`config.mk`:
```
export PLATFORM = asap7
export DESIGN_NAME = round_controller_flat
export DESIGN_NICKNAME = d
export VERILOG_FILES = /design/src/rtl/round_controller_pkg.sv /design/src/rtl/round_controller_if.sv /design/src/rtl/round_controller_timer.sv /design/src/rtl/round_controller.sv /design/src/flat_wrapper.sv
export SDC_FILE = /design/constraint.sdc
export NUM_CORES = 1
export LEC_CHECK = 0
export BUFFER_PORTS_ARGS = -buffer_cell BUFx2_ASAP7_75t_R
export CORE_ASPECT_RATIO = 1.1
export CORE_UTILIZATION = 31
export CORNER = BC
export CTS_CLUSTER_DIAMETER = 15
export DETAILED_ROUTE_END_ITERATION = 10
export SYNTH_ARGS = -nofsm -noshare
export SYNTH_HDL_FRONTEND = slang
export SYNTH_HIERARCHICAL = 1
export SYNTH_MINIMUM_KEEP_SIZE = 0
export SYNTH_SLANG_ARGS = --single-unit
```
`constraint.sdc`:
```
# times in ps, capacitances in fF
create_clock -name clock -period 340 [get_ports clock]
set_input_delay 68 -clock clock [delete_from_list [all_inputs] [get_ports clock]]
set_output_delay 68 -clock clock [all_outputs]
set_load 0.5 [all_outputs]
```
`src/rtl/round_controller_pkg.sv`:
```
// Shared definitions for the Not Not round sequencer: FSM state encodings,
// colour indices and the single-keypress test.
package round_controller_pkg;

    typedef enum logic [2:0] {
        ST_IDLE   = 3'd0,
        ST_NEXT   = 3'd1,
        ST_SETTLE = 3'd2,
        ST_DRAW   = 3'd3,
        ST_PLAY   = 3'd4,
        ST_LOST   = 3'd5
    } state_e;

    localparam int unsigned COLOUR_RED    = 0;
    localparam int unsigned COLOUR_GREEN  = 1;
    localparam int unsigned COLOUR_BLUE   = 2;
    localparam int unsigned COLOUR_YELLOW = 3;
    localparam int unsigned NUM_COLOURS   = 4;

    // True when exactly one key bit is set.
    function automatic logic single_bit(input logic [NUM_COLOURS-1:0] key);
        return (key != '0) && ((key & (key - NUM_COLOURS'(1))) == '0);
    endfunction

endpackage

```
`src/rtl/round_controller_if.sv`:
```
// Handshake bundle between the round sequencer and its surroundings
// (keys/switches in, LFSR and text_display controls out).
interface round_controller_if #(
    parameter int unsigned SCORE_W = 8
);
    logic               start;
    logic [3:0]         answer_mask;
    logic [3:0]         player_key;
    logic               done_draw;
    logic               lfsr_enable;
    logic               draw_enable;
    logic               show_start;
    logic               lose;
    logic               round_active;
    logic [3:0]         time_left;
    logic [SCORE_W-1:0] score;

    modport master (
        output start, answer_mask, player_key, done_draw,
        input  lfsr_enable, draw_enable, show_start, lose, round_active, time_left, score
    );

    modport slave (
        input  start, answer_mask, player_key, done_draw,
        output lfsr_enable, draw_enable, show_start, lose, round_active, time_left, score
    );
endinterface

```
`src/rtl/round_controller_timer.sv`:
```
// Answer-window down-counter: loads a start value, counts down to zero and
// holds there, flagging expiry while the count is zero.
module round_controller_timer #(
    parameter int unsigned TICK_W = 28
) (
    input  logic              clock,
    input  logic              resetn,
    input  logic              load_i,
    input  logic [TICK_W-1:0] load_value_i,
    input  logic              dec_i,
    output logic [TICK_W-1:0] count_o,
    output logic              expired_o
);
    logic [TICK_W-1:0] count_q;
    logic [TICK_W-1:0] count_d;

    always_comb begin
        count_d = count_q;
        if (load_i) begin
            count_d = load_value_i;
        end else if (dec_i && (count_q != '0)) begin
            count_d = count_q - TICK_W'(1);
        end
    end

    always_ff @(posedge clock or negedge resetn) begin
        if (!resetn) begin
            count_q <= '0;
        end else begin
            count_q <= count_d;
        end
    end

    assign count_o   = count_q;
    assign expired_o = (count_q == '0);

endmodule

```
`src/rtl/round_controller.sv`:
```
// Not Not game sequencer: start screen, per-round LFSR advance and redraw,
// answer timing, key judging against the colour mask, and scoring.
module round_controller
    import round_controller_pkg::*;
#(
    parameter int unsigned ROUND_TICKS = 150_000_000,
    parameter int unsigned TICK_W      = 28,
    parameter int unsigned SCORE_W     = 8
) (
    input  logic         clock,
    input  logic         resetn,
    round_controller_if.slave bus
);
    state_e             state_q;
    state_e             state_d;
    logic [SCORE_W-1:0] score_q;
    logic [SCORE_W-1:0] score_d;

    logic               timer_load;
    logic               timer_dec;
    logic [TICK_W-1:0]  timer_count;
    logic               timer_expired;
    logic               round_won;
    logic               key_hits_mask;

    round_controller_timer #(
        .TICK_W (TICK_W)
    ) u_timer (
        .clock        (clock),
        .resetn       (resetn),
        .load_i       (timer_load),
        .load_value_i (TICK_W'(ROUND_TICKS - 1)),
        .dec_i        (timer_dec),
        .count_o      (timer_count),
        .expired_o    (timer_expired)
    );

    assign key_hits_mask = single_bit(bus.player_key) && ((bus.player_key & bus.answer_mask) != 4'd0);

    always_comb begin
        state_d    = state_q;
        score_d    = score_q;
        timer_load = 1'b0;
        timer_dec  = 1'b0;
        round_won  = 1'b0;

        case (state_q)
            ST_IDLE: begin
                if (bus.start) begin
                    score_d = '0;
                    state_d = ST_NEXT;
                end
            end
            ST_NEXT:   state_d = ST_SETTLE;
            ST_SETTLE: state_d = ST_DRAW;
            ST_DRAW: begin
                if (bus.done_draw) begin
                    timer_load = 1'b1;
                    state_d    = ST_PLAY;
                end
            end
            ST_PLAY: begin
                timer_dec = 1'b1;
                // A key press on the expiry cycle is judged as a key press.
                if (bus.player_key != 4'd0) begin
                    if (key_hits_mask) begin
                        round_won = 1'b1;
                    end else begin
                        state_d = ST_LOST;
                    end
                end else if (timer_expired) begin
                    if (bus.answer_mask == 4'd0) begin
                        round_won = 1'b1;
                    end else begin
                        state_d = ST_LOST;
                    end
                end
            end
            ST_LOST: begin
                if (bus.start) begin
                    score_d = '0;
                    state_d = ST_NEXT;
                end
            end
            default: state_d = ST_IDLE;
        endcase

        if (round_won) begin
            state_d = ST_NEXT;
            if (score_q != '1) begin
                score_d = score_q + SCORE_W'(1);
            end
        end
    end

    always_ff @(posedge clock or negedge resetn) begin
        if (!resetn) begin
            state_q <= ST_IDLE;
            score_q <= '0;
        end else begin
            state_q <= state_d;
            score_q <= score_d;
        end
    end

    // Outputs decode the registered state only, so reset clears them at once.
    assign bus.show_start   = (state_q == ST_IDLE);
    assign bus.lfsr_enable  = (state_q == ST_NEXT);
    assign bus.draw_enable  = (state_q == ST_DRAW);
    assign bus.round_active = (state_q == ST_PLAY);
    assign bus.lose         = (state_q == ST_LOST);
    assign bus.time_left    = (state_q == ST_PLAY) ? timer_count[TICK_W-1 -: 4] : 4'd0;
    assign bus.score        = score_q;

endmodule

```
`src/flat_wrapper.sv`:
```
// flat-port wrapper written by rule: the top's interface ports become plain ports
module round_controller_flat import round_controller_pkg::*;
#(
    parameter int unsigned ROUND_TICKS = 150_000_000,
    parameter int unsigned TICK_W      = 28,
    parameter int unsigned SCORE_W     = 8
)
  (clock, resetn, bus_start, bus_answer_mask, bus_player_key, bus_done_draw, bus_lfsr_enable, bus_draw_enable, bus_show_start, bus_lose, bus_round_active, bus_time_left, bus_score);
  round_controller_if #(.SCORE_W(SCORE_W)) bus_i ();
  input  logic clock;
  input  logic resetn;
  input wire logic [$bits(bus_i.start)-1:0] bus_start;
  input wire logic [$bits(bus_i.answer_mask)-1:0] bus_answer_mask;
  input wire logic [$bits(bus_i.player_key)-1:0] bus_player_key;
  input wire logic [$bits(bus_i.done_draw)-1:0] bus_done_draw;
  output wire logic [$bits(bus_i.lfsr_enable)-1:0] bus_lfsr_enable;
  output wire logic [$bits(bus_i.draw_enable)-1:0] bus_draw_enable;
  output wire logic [$bits(bus_i.show_start)-1:0] bus_show_start;
  output wire logic [$bits(bus_i.lose)-1:0] bus_lose;
  output wire logic [$bits(bus_i.round_active)-1:0] bus_round_active;
  output wire logic [$bits(bus_i.time_left)-1:0] bus_time_left;
  output wire logic [$bits(bus_i.score)-1:0] bus_score;
  assign bus_i.start = bus_start;
  assign bus_i.answer_mask = bus_answer_mask;
  assign bus_i.player_key = bus_player_key;
  assign bus_i.done_draw = bus_done_draw;
  assign bus_lfsr_enable = bus_i.lfsr_enable;
  assign bus_draw_enable = bus_i.draw_enable;
  assign bus_show_start = bus_i.show_start;
  assign bus_lose = bus_i.lose;
  assign bus_round_active = bus_i.round_active;
  assign bus_time_left = bus_i.time_left;
  assign bus_score = bus_i.score;
  round_controller #(.ROUND_TICKS(ROUND_TICKS), .TICK_W(TICK_W), .SCORE_W(SCORE_W)) u_core (.clock(clock), .resetn(resetn), .bus(bus_i));
endmodule
```
==> results of run 1 <==
==> metrics by stage <==
step / hold WS (ps) / power, uW
floorplan: 51.1 / 775
global placement: 56.9 / 798
detailed placement: 57.7 / 802
CTS: 46.8 / 932
global route: 45.7 / 967
finish: 46.5 / 933
==> worst max-delay path by stage <==
| stage | startpoint | to | slack [ps] | depth (start not counted) |
|---|---|---|---|---|
| 6_report | u_core/u_timer/count_o[4]$_DFFE_PN0P_ | u_core/bus.score[4]$_DFF_PN0_ | 65 | 8 |
| 5_1_grt | u_core/u_timer/count_o[4]$_DFFE_PN0P_ | u_core/bus.score[4]$_DFF_PN0_ | 57 | 8 |
| 4_1_cts | u_core/u_timer/count_o[4]$_DFFE_PN0P_ | u_core/bus.score[4]$_DFF_PN0_ | 66 | 8 |
| 3_5_place_dp | u_core/u_timer/count_o[4]$_DFFE_PN0P_ | u_core/bus.score[4]$_DFF_PN0_ | 69 | 8 |
| 3_3_place_gp | u_core/u_timer/count_o[4]$_DFFE_PN0P_ | u_core/bus.score[4]$_DFF_PN0_ | 73 | 8 |
| 2_1_floorplan | u_core/u_timer/count_o[0]$_DFFE_PN0P_ | u_core/bus.score[6]$_DFF_PN0_ | 86 | 9 |
==> area by class of cell <==
class,instances,area (um^2)
repair buffers,31,2.30
inverters,46,2.03
multi-input cells,232,25.1
flip-flops and latches,39,14.8
well taps,92,2.68
tie cells,67,2.93
fillers,702,90.0
clock buffers,7,0.919
clock inverters,1,0.0729
==> tightest hold or removal path, cell delays in order <==
cell     delay, ps
BUFx2           13
NAND2x1          9
OA21x2          13
==> sequential cells by signal, indices dropped and copies added (netlist names) <==
| signal | flops |
|---|---|
| u_core/state_q | 3 |
| u_core/bus.score | 8 |
| u_core/u_timer/count_o | 28 |
==> placed cells by master (no fill, tap or decap), types with 5 or more instances in the layout <==
| cell type | count |
|---|---|
| OA211x2 | 14 |
| OR4x1 | 6 |
| NAND2x1 | 25 |
| AO221x1 | 5 |
| TIEHIx1 | 55 |
| AND2x2 | 24 |
| INVx1 | 45 |
| AND5x1 | 5 |
| BUFx4 | 5 |
| AOI211x1 | 5 |
| TIELOx1 | 12 |
| BUFx2 | 28 |
| AND3x1 | 33 |
| AND4x1 | 9 |
| AO21x1 | 14 |
| OR5x1 | 5 |
| DFFASRHQNx1 | 39 |
| AND4x2 | 14 |
| OR3x1 | 12 |
| NOR2x1 | 15 |
==> routing by layer <==
| layer | up-vias | track usage [%] | share of wire, % |
|---|---|---|---|
| M5 | 0 | 0.813 | 0.95 |
| M1 | 1329 | - | - |
| M3 | 153 | 12.5 | 51 |
| M4 | 15 | 1.40 | 6.2 |
| M6 | 0 | 0 | 0 |
| M7 | - | 0 | 0 |
| M2 | 1922 | 13.8 | 42 |
==> power groups by stage <==
stage	clock, uW	combinational (uW)	sequential (uW)
final	132	433	367
after global routing	139	454	374
after CTS	133	434	366
after detailed placement	0	432	370
after global placement	0	428	370
after floorplan	0	449	327
==> reports/summary.md, run 1 <==
The routed layout has 3419 vias. Cell chosen for the clock root: BUFx4. The flow ran to the end, and the final reports show no timing, DRC or antenna violations.

In the final routing, the length of wire on M2 measures 393 um. The run gives 676 um as the detailed placer's ending HPWL. Entering global routing, the biggest net connects 40 pins. Power per unit of standard cell area: 18400 nW/um^2.

During synthesis, Yosys emitted a total of 34 warnings. In this run the worst path has a maximum fanout of 14. Max-cap violations in this run came to 0. VDD sags by at most 3.04 mV. The count of endpoints failing setup in the final report came out at 0. The post-route netlist has 29.3% of its cells at a drive strength greater than 1. Number of global-route vias before repair: 3142.

The number of cells on the worst reg-to-reg path is 8. The critical path class was flop to flop. Dividing the detail-routed wire length by the instance count gives 1.83 um.

Clock skew on the completed layout was measured at 3.16 ps. Number of endpoints with negative hold slack in the final report: 0. The total area inside the core boundary comes to 141 um^2. The highest cell delay on the worst timing path was 60 ps. The starting utilization of the core area is 31.5%, and the total internal power is 547 uW.

The final-stage net count is 434, and the final instance area is 50.8 um^2. The first global-routing pass estimated 1530 um of wire. The slowest stage of the critical path belongs to the cell DFFASRHQNx1. The M4 layer wire length in the routed design was 59 um. Dividing the detail-routed via count by the number of cells gives 6.64. Timing analysis after detailed placement gives a worst setup slack of 69.2 ps. The tools report the number of cells after detailed placement as 507. For hold timing, the worst endpoint is u_core/bus.score[7]$_DFF_PN0_. The tools report the final total negative setup slack as 0 ps. The weighted congestion at the end of routability-driven global placement is 0.530. Of the total power, the share spent switching nets is 41.4%. The CTS buffer count came out at 5.

The run gives 483 um as the routed length on M3. 29 I/O pins were placed. The number of DRC violations after detailed-routing iteration 0 was 133; the number of cells in the finished layout apart from fillers was 515. The startpoint identified for the worst register-to-register timing path is u_core/u_timer/count_o[4]$_DFFE_PN0P_. The analysis attributes to cell leakage a power of 0.0250 uW.

The average cell area after synthesis came out at 0.130 um^2. The worst setup slack after layout is 65.4 ps. For this design the total switching power over the nets is 386 uW.

The total of cells resized after clock tree synthesis came out at 0. At the end of the flow the core is filled with cells to 36.1%. The tightest min-delay check is of the primary input to flop type. The clock reaches the later pin of the worst-skew pair after 43 ps. The clock passes through at most 2 buffers. Of the total power, combinational logic draws 46.5%. For the residual overflow from global routing, the log shows 0. STA classifies the critical path startpoint as a flop. Counting every sink on the clock net gives 39.

For the register-to-register path setup slack, the log shows 65 ps. For the final max-slew violation count, the log shows 0. Derived from the worst setup path, the maximum achievable clock frequency is 3640 MHz.

At the pin with the least slew margin, the transition time is 137 ps. Most common cell type on the critical path: AND3x1. The kind of cell with the highest combined delay along the critical path is simple AND/OR/NAND/NOR gates. Setup repair after global routing left no endpoint under its margin. After clock tree synthesis, the setup repair step added 0 buffers.

Relative to the synthesized area, the layout overhead comes to 14.6%. Along the worst hold path, the cell count comes to 3. The clock-pin slew on the worst setup and hold paths is 20 ps. Together, buffers and inverters on the worst path number 0. Data on the critical path is required at its endpoint by 369 ps. The endpoint of the worst register-to-register path was u_core/bus.score[4]$_DFF_PN0_. The worst path needs 275 ps of the cycle, external delays included. Detailed-routing iteration count for the pre-antenna-repair pass: 4.

TritonCTS built the clock tree. The floorplan has 46 rows. The H-tree level count was 2. Traced cell by cell, the critical path runs through AND4x2, AND2x2, AND3x1, AND4x1, AND3x1, OA21x2, OA211x2, AO221x2. The total wire length after detailed routing came out at 945 um.

STA classifies the critical path endpoint as a flop. The repair_antennas step left the layout with diodes totalling 0. The tools report the fraction of power consumed by sequential logic as 39.4%. Once detail routing completed, the nets flagged for antenna violations numbered 0. The logs give 5.94% for the global-route total usage across every layer and 49.8 um^2 for the instance area after placement. Data on the critical path arrives at its endpoint at 304 ps.

The worst slew margin relative to its limit was 57.2%; the synthesized area was 44.3 um^2. Start point of the worst min-delay path: bus_start. Measured along the x axis, the die boundary spans 13.4 um. The height of the die is 14.5 um. The number of DRC violations after detailed routing is 0, and the die area is 195 um^2.

Synthesis handed over a netlist of 341 instances. The tools report the clock power share as 14.2%. After layout, the worst path uses 80.8% of the clock period.

The number of hold buffers added after CTS was 0. Buffers placed on the I/O ports in this run total 28.
(Power assumes the default switching activity.)
==> inputs of run 2 (changes only) <==
- clock period: 340 -> 220 ps (I/O delays scaled with it)
==> run 2 against run 1 <==
Compared with the run above:
- the run now ends with negative setup slack unresolved
- sequential power up 27%
- worst setup slack worse by 73 ps
- wire length up 2.9%
- critical path depth unchanged
- first-iteration DRC count down 32%
- clock skew down 0.27 ps
- sequential share of layout area down 2.7 points
- sequential cell count unchanged
- cell area up 10%
- power up 74%
- critical path type unchanged
==> reports/summary.md, run 2 (synthesized netlist as in run 1, its figures left out) <==
The instance area after placement was 54.6 um^2 (+9.6%). The final-stage net count came out at 487 (+12%). Via count normalized by instance count: 6.54 (-1.4%). Critical path buffer and inverter count: 0 (unchanged). The checks that failed: negative setup slack.

The tools report the detailed-routing iteration count for the pre-antenna-repair pass as 4 (unchanged). The clock period minus final worst setup slack is 228 ps (-46.5 ps). The switching component of the power is 640 uW (+66%). The final antenna diode count is 0 (unchanged). The final instance area is 56.1 um^2 (+10%). Residual overflow from global routing: 0 (unchanged). The tools report the total wire length after detailed routing as 972 um (+2.9%). The run gives 0 (unchanged) as the final max-slew violation count. The flip-flop count of the largest register, all copies and words added came out at 28 (unchanged). The cell family contributing the most delay on the critical path is simple AND/OR/NAND/NOR gates.

The fraction of final layout cells sized beyond drive strength 1 works out to 38.0% (+8.7 points). Cell with the largest stage delay on the worst path: DFFASRHQNx1. The detailed placer's ending HPWL was 740 um (+9.3%).

The tightest min-delay check is of the primary input to async pin type. The run gives 0.564 (+6.5%) as the weighted congestion at the end of routability-driven global placement. Capturing element type of the critical path: a flop. The maximum buffer depth of the clock tree was 2 (unchanged). The synthesis-to-layout area growth came out at 26.5%. Type of element launching the critical path: a flop. Highest attainable clock frequency: 4380 MHz (+20%).

The critical path in this run is classified as flop to flop. The critical-path maximum fanout was 7 (-7); the switching power as a share of total power was 39.5% (-1.9 points). Setup repair after global routing could not meet its margin everywhere.

The run gives 1570 um (+2.8%) as the wire length of the first global-routing pass. Core area: 141 um^2 (unchanged). The number of cells after detailed placement was 557 (+9.9%). The worst path arrival time was 258 ps (-46 ps); the worst slew margin relative to its limit was 56.1% (-1.1 points). Leaving out fill and tap cells, the most frequent cell in the layout is TIEHIx1. The pin count of the biggest net entering global routing came out at 40 (unchanged). The clock-pin slew on the worst setup and hold paths was 18 ps (-2 ps); the final total negative setup slack was -50.9 ps (-50.9 ps).

The height of the die came out at 14.5 um (unchanged). Leaving out fill and tap cells, the most frequent cells in the layout are 55 x TIEHIx1, 47 x BUFx3, 45 x INVx1, 39 x DFFASRHQNx1, 30 x AND3x1. For the combinational share of power, the log shows 60.3% (+14 points).

The number of global-route vias before repair is 3388 (+7.8%). The clock power share is 11.0% (-3.2 points), and the worst-skew pair later-pin latency is 43 ps (about the same). The run gives 0.0306 uW (+22%) as the leakage component of the power. Global-route total usage across every layer: 6.16% (+0.22 points). The H-tree level count came out at 2 (unchanged). The number of nets still failing antenna checks after routing was 0 (unchanged).

Walking the worst path, the cells encountered are AND4x2, AND2x4, AND3x1, AND4x1, AND3x2, OA21x2, OA211x2, AO221x2. The sum of internal, switching and leakage power came out at 1620 uW (+74%). The width of the chip was 13.4 um (unchanged). The power per unit of standard cell area was 28900 nW/um^2 (+58%).

The run gives 39 (unchanged) as the number of sinks handled by clock tree synthesis. The number of DRC violations after detailed-routing iteration 0 is 90 (-32%), and the die area is 195 um^2 (unchanged). Maximum clock skew at final layout: 2.89 ps (-0.273 ps). TritonCTS built the clock tree. The share of the clock period used by the worst path after layout works out to 104% (+23 points).

The I/O pin count was 29 (unchanged). For the worst voltage drop across the vdd grid, the log shows 6.43 mV (+110%). The run finished, with violations left. The total of buffers placed on input and output ports works out to 28 (unchanged). The tools report the cell chosen for the clock root as BUFx4.

The endpoint required time on the critical path came out at 250 ps (-119 ps). The number of DRC violations after detailed routing was 0 (unchanged); the CTS buffer count was 5 (unchanged). The average routed wire per standard cell is 1.71 um (-6.7%).

For the number of max-cap violations, the log shows 0 (unchanged). The final cell utilization of the core was 39.8% (+3.7 points); the worst setup slack after layout was -8.09 ps (-73.5 ps). The highest cell delay on the worst timing path was 45 ps (-15 ps); the number of cells in the finished layout apart from fillers was 568 (+10%). The count of endpoints failing setup in the final report was 10 (+10). The transition time at the pin with the least slew margin is 140 ps (+3.39 ps), and the starting utilization of the core area is 31.5% (unchanged). The number of cell rows was 46 (unchanged); the number of vias after detailed routing was 3717 (+8.7%).

The number of endpoints with negative hold slack in the final report is 0 (unchanged), and the fraction of power consumed by sequential logic is 28.7% (-11 points). The run gives 982 uW (+80%) as the total internal power.
[run 2: per-stage QoR]
stage / setup slack (ps) / hold WS, ps
after floorplan: -28.3 / 27.1
after global routing: -12.6 / 22.1
final: -8.09 / 18.4
after global placement: -10.8 / 57.3
after detailed placement: -13.4 / 58.3
after CTS: -9.07 / 23.8
[run 2: final cells by class]
type                    instances  area, um^2
fillers                       696        84.8
well taps                      92        2.68
inverters                      46        2.03
repair buffers                 83        7.29
clock buffers                   7       0.758
multi-input cells             233        25.5
tie cells                      67        2.93
clock inverters                 1       0.102
flip-flops and latches         39        14.8
[run 2: metal layers]
layer | global-route usage (%) | part of all wire, % | routed length [um] | up-vias
M1 | - | - | - | 1437
M4 | 1.58 | 6.8 | 66 | 27
M2 | 14.0 | 40 | 392 | 2064
M7 | 0 | 0 | 0 | -
M6 | 0 | 0 | 0 | 0
M5 | 1.41 | 2.5 | 24 | 0
M3 | 12.8 | 50 | 489 | 189
[run 2: power groups by stage]
stage	clock, uW	sequential, uW	combinational (uW)
final	178	465	979
after global routing	190	472	1020
after CTS	179	465	970
after detailed placement	0	473	954
after global placement	0	471	947
after floorplan	0	505	695
[run 2: path summary, 6_finish.rpt]
check                      depth (start not counted)                             startpoint                                      to  slack, ps
setup / recovery                                   8  u_core/u_timer/count_o[6]$_DFFE_PN0P_           u_core/bus.score[4]$_DFF_PN0_         -8
hold / removal                                     1                                 resetn           u_core/bus.score[6]$_DFF_PN0_         18
setup reg to reg                                   8  u_core/u_timer/count_o[6]$_DFFE_PN0P_           u_core/bus.score[4]$_DFF_PN0_         -8
hold reg to reg                                    2          u_core/bus.score[7]$_DFF_PN0_           u_core/bus.score[7]$_DFF_PN0_         59
max in group asynchronous                          1                                 resetn  u_core/u_timer/count_o[17]$_DFFE_PN0P_        169
min in group clock                                 3                              bus_start           u_core/bus.score[6]$_DFF_PN0_         24
[run 2: what timing repair did]
action / CTS / global route
resized for setup: 2 / 7
endpoints found under the setup margin: 16 / 19
hold buffers: 0 / 0
pin swaps: 12 / 5
setup buffers: 2 / 0
cloned: 1 / 0
==> inputs of run 3 (changes only) <==
- ABC_AREA: default -> 1
- CORE_ASPECT_RATIO: 1.1 -> 0.75
==> run 3 against run 2 <==
Compared with the run above:
- the flow still finishes with violations (negative setup slack)
- highest routed layer unchanged
- combinational power up 71%
- critical endpoint is now u_core/state_q[0]$_DFFE_PN0P_
- wire length increased by 11%
- critical path depth increased by 5
- largest power group unchanged
- sequential power down 6.5%
- clock-buffer cell count is 1 lower
- register-to-register slack worse by 10 ps
- global-route usage fell by 0.31 points
- clock skew up 0.56 ps
- worst setup slack lost 10 ps
- core utilization up 1.4 points
==> reports/summary.md, run 3 <==
The layout filler cell count was 862 (+24%); the synthesized area was 53.7 um^2 (+21%). The fraction of final layout cells sized beyond drive strength 1 works out to 33.4% (-4.6 points). The run gives 270 ps (+12 ps) as the worst path arrival time. The clock period minus final worst setup slack is 238 ps (+10.1 ps), and the transition time at the pin with the least slew margin is 146 ps (+5.30 ps).

The logs give 252 ps (+2 ps) for the endpoint required time on the critical path and -18 ps (-10 ps) for the register-to-register path setup slack. The average cell area after synthesis is 0.118 um^2 (-8.9%), and the number of cells after detailed placement is 669 (+20%). The residual overflow from global routing is 0 (unchanged), and the highest attainable clock frequency is 4200 MHz (-4.2%). The total of buffers placed on input and output ports was 28 (unchanged); the count of endpoints failing setup in the final report was 36 (+26). The tools report the core area as 167 um^2 (+19%).

The run gives 41.2% (+1.4 points) as the final cell utilization of the core. The number of cells in the finished layout apart from fillers came out at 698 (+23%). The endpoint of the worst register-to-register path is u_core/state_q[0]$_DFFE_PN0P_. The share of the clock period used by the worst path after layout came out at 108% (+4.6 points). The clock-pin slew on the worst setup and hold paths was 20 ps (+2 ps); the number of nets still failing antenna checks after routing was 0 (unchanged). The number of global-route vias before repair is 3715 (+9.7%), and the total of warnings raised by yosys is 34 (unchanged). The run gives 0.0429 uW (+40%) as the leakage component of the power. The capturing element type of the critical path was a flop. The final reports fail on negative setup slack. The final-stage net count is 627 (+29%), and the combined area of the multi-input logic cells is 35.8 um^2 (+40%). The number of cell rows is 41 (-11%), and the detailed placer's ending HPWL is 835 um (+13%). The run gives 0 (unchanged) as the number of endpoints with negative hold slack in the final report. The path depth of the worst reg2reg path is 13 (+5). Number of DRC violations after detailed-routing iteration 0: 79 (-12%).

The run finished, with violations left. The maximum clock skew at final layout is 3.45 ps (+0.556 ps), and the wire length of the first global-routing pass is 1760 um (+12%). The flip-flop count of the largest register, all copies and words added is 28 (unchanged), and the final max-slew violation count is 0 (unchanged).

Width of the chip: 17.2 um (+28%). The H-tree level count was 2 (unchanged). The leading cell type in the layout, fill and taps excluded was NAND2x1. The number of DRC violations after detailed routing came out at 0 (unchanged).

Leaving out fill and tap cells, the most frequent cells in the layout are 85 x NAND2x1, 69 x BUFx3, 56 x NOR2x1, 55 x TIEHIx1, 52 x INVx1. The post-cts hold buffer count is 0 (unchanged), and the number of vias after detailed routing is 3977 (+7.0%). The critical path starts at u_core/u_timer/count_o[10]$_DFFE_PN0P_. The run gives 2300 uW (+42%) as the sum of internal, switching and leakage power. TritonCTS built the clock tree. The logs give 54.5% (-1.7 points) for the worst slew margin relative to its limit and 32.1% (+0.59 points) for the starting utilization of the core area. Setup repair after global routing could not meet its margin everywhere.

Cell chosen for the clock root: BUFx4. The critical-path maximum fanout is 6 (-1), and the power per unit of standard cell area is 33300 nW/um^2 (+15%). The run gives 9.26 mV (+44%) as the worst voltage drop across the vdd grid.

The number of sinks handled by clock tree synthesis was 39 (unchanged); the average routed wire per standard cell was 1.55 um (-9.6%). The via count normalized by instance count works out to 5.70 (-13%). The final antenna diode count was 0 (unchanged); the post-synthesis cell count was 453 (+33%). The critical path is of the flop to flop type. The logs give -18.2 ps (-10.1 ps) for the worst setup slack after layout and 14.8 um^2 (unchanged) for the register cell area after layout. The run gives 17.4 ps (-0.934 ps) as the final hold slack. The tools report the die area as 230 um^2 (+18%). The weighted congestion at the end of routability-driven global placement is 0.553 (-2.0%), and the maximum buffer depth of the clock tree is 2 (unchanged).

The global-route total usage across every layer was 5.85% (-0.31 points). Type of element launching the critical path: a flop. The synthesis-to-layout area growth works out to 28.6%. The detailed-routing iteration count for the pre-antenna-repair pass came out at 4 (unchanged). The height of the die is 13.4 um (-7.9%), and the CTS buffer count is 5 (unchanged). The worst-skew pair later-pin latency came out at 44 ps (+2 ps). The I/O pin count is 29 (unchanged), and the final total negative setup slack is -303 ps (-252 ps). The critical register-to-register path startpoint was u_core/u_timer/count_o[10]$_DFFE_PN0P_. The worst hold-check path type was primary input to async pin. The pin count of the biggest net entering global routing was 40 (unchanged); the total wire length after detailed routing was 1080 um (+11%).

For the number of max-cap violations, the log shows 0 (unchanged).
-- run 3: worst max path at each step --
stage	end	slack (ps)	cells past startpoint
final	u_core/state_q[0]$_DFFE_PN0P_	-18	13
after global routing	u_core/bus.score[7]$_DFF_PN0_	-27	13
after CTS	u_core/bus.score[7]$_DFF_PN0_	-16	13
after floorplan	u_core/bus.score[5]$_DFF_PN0_	-57	14
after detailed placement	u_core/bus.score[7]$_DFF_PN0_	-17	13
after global placement	u_core/bus.score[7]$_DFF_PN0_	-15	13
-- run 3: report_power, final --
part / total, uW / switching [uW] / internal, uW
clock: 195 / 105 / 90.9
combinational: 1670 / 928 / 743
sequential: 435 / 83.3 / 352
total: 2300 / 1120 / 1190
-- run 3: metal layers --
metal / global-route usage (%) / routed length, um / vias up
M1: - / - / 1671
M5: 1.36 / 18 / 0
M2: 15.2 / 516 / 2181
M6: 0 / 0 / 0
M7: 0 / 0 / -
M3: 10.6 / 493 / 109
M4: 1.41 / 51 / 16
-- run 3: what timing repair did --
item	4_1_cts	5_1_grt
endpoints found under the setup margin	19	40
pin swaps	3	20
cloned	1	2
setup buffers	6	13
resized for setup	2	37
hold endpoints to repair	0	0
-- run 3: per-stage QoR --
| step | cell area, um^2 | worst slack [ps] |
|---|---|---|
| floorplan | 56.7 | -56.6 |
| detailed placement | 64.6 | -17.3 |
| global route | 69.0 | -27.4 |
| global placement | 64.6 | -15.0 |
| CTS | 66.2 | -15.9 |
| finish | 69.0 | -18.2 |
-- run 3: area by class of cell --
class / instances / area share (%)
Clock inverter: 2 / 0.253
Inverter: 57 / 3.93
Tap cell: 82 / 3.46
Timing Repair Buffer: 107 / 13.8
Multi-Input combinational cell: 338 / 51.8
Tie cell: 67 / 4.25
Sequential cell: 39 / 21.4
Clock buffer: 6 / 1.08
-- run 3: worst max-delay path, cell delays in order (launching register included) --
cell and delay [ps]:
DFFASRHQNx1 48, NAND2x1 17, NOR2x1 14, NAND2x1 17
NOR2x2 12, NAND3x1 14, NOR3x1 14, INVx1 10
NOR2x1 10, NAND2x1 10, OAI21x1 17, NAND2x2 20
AOI21x1 10, NOR2x1 9
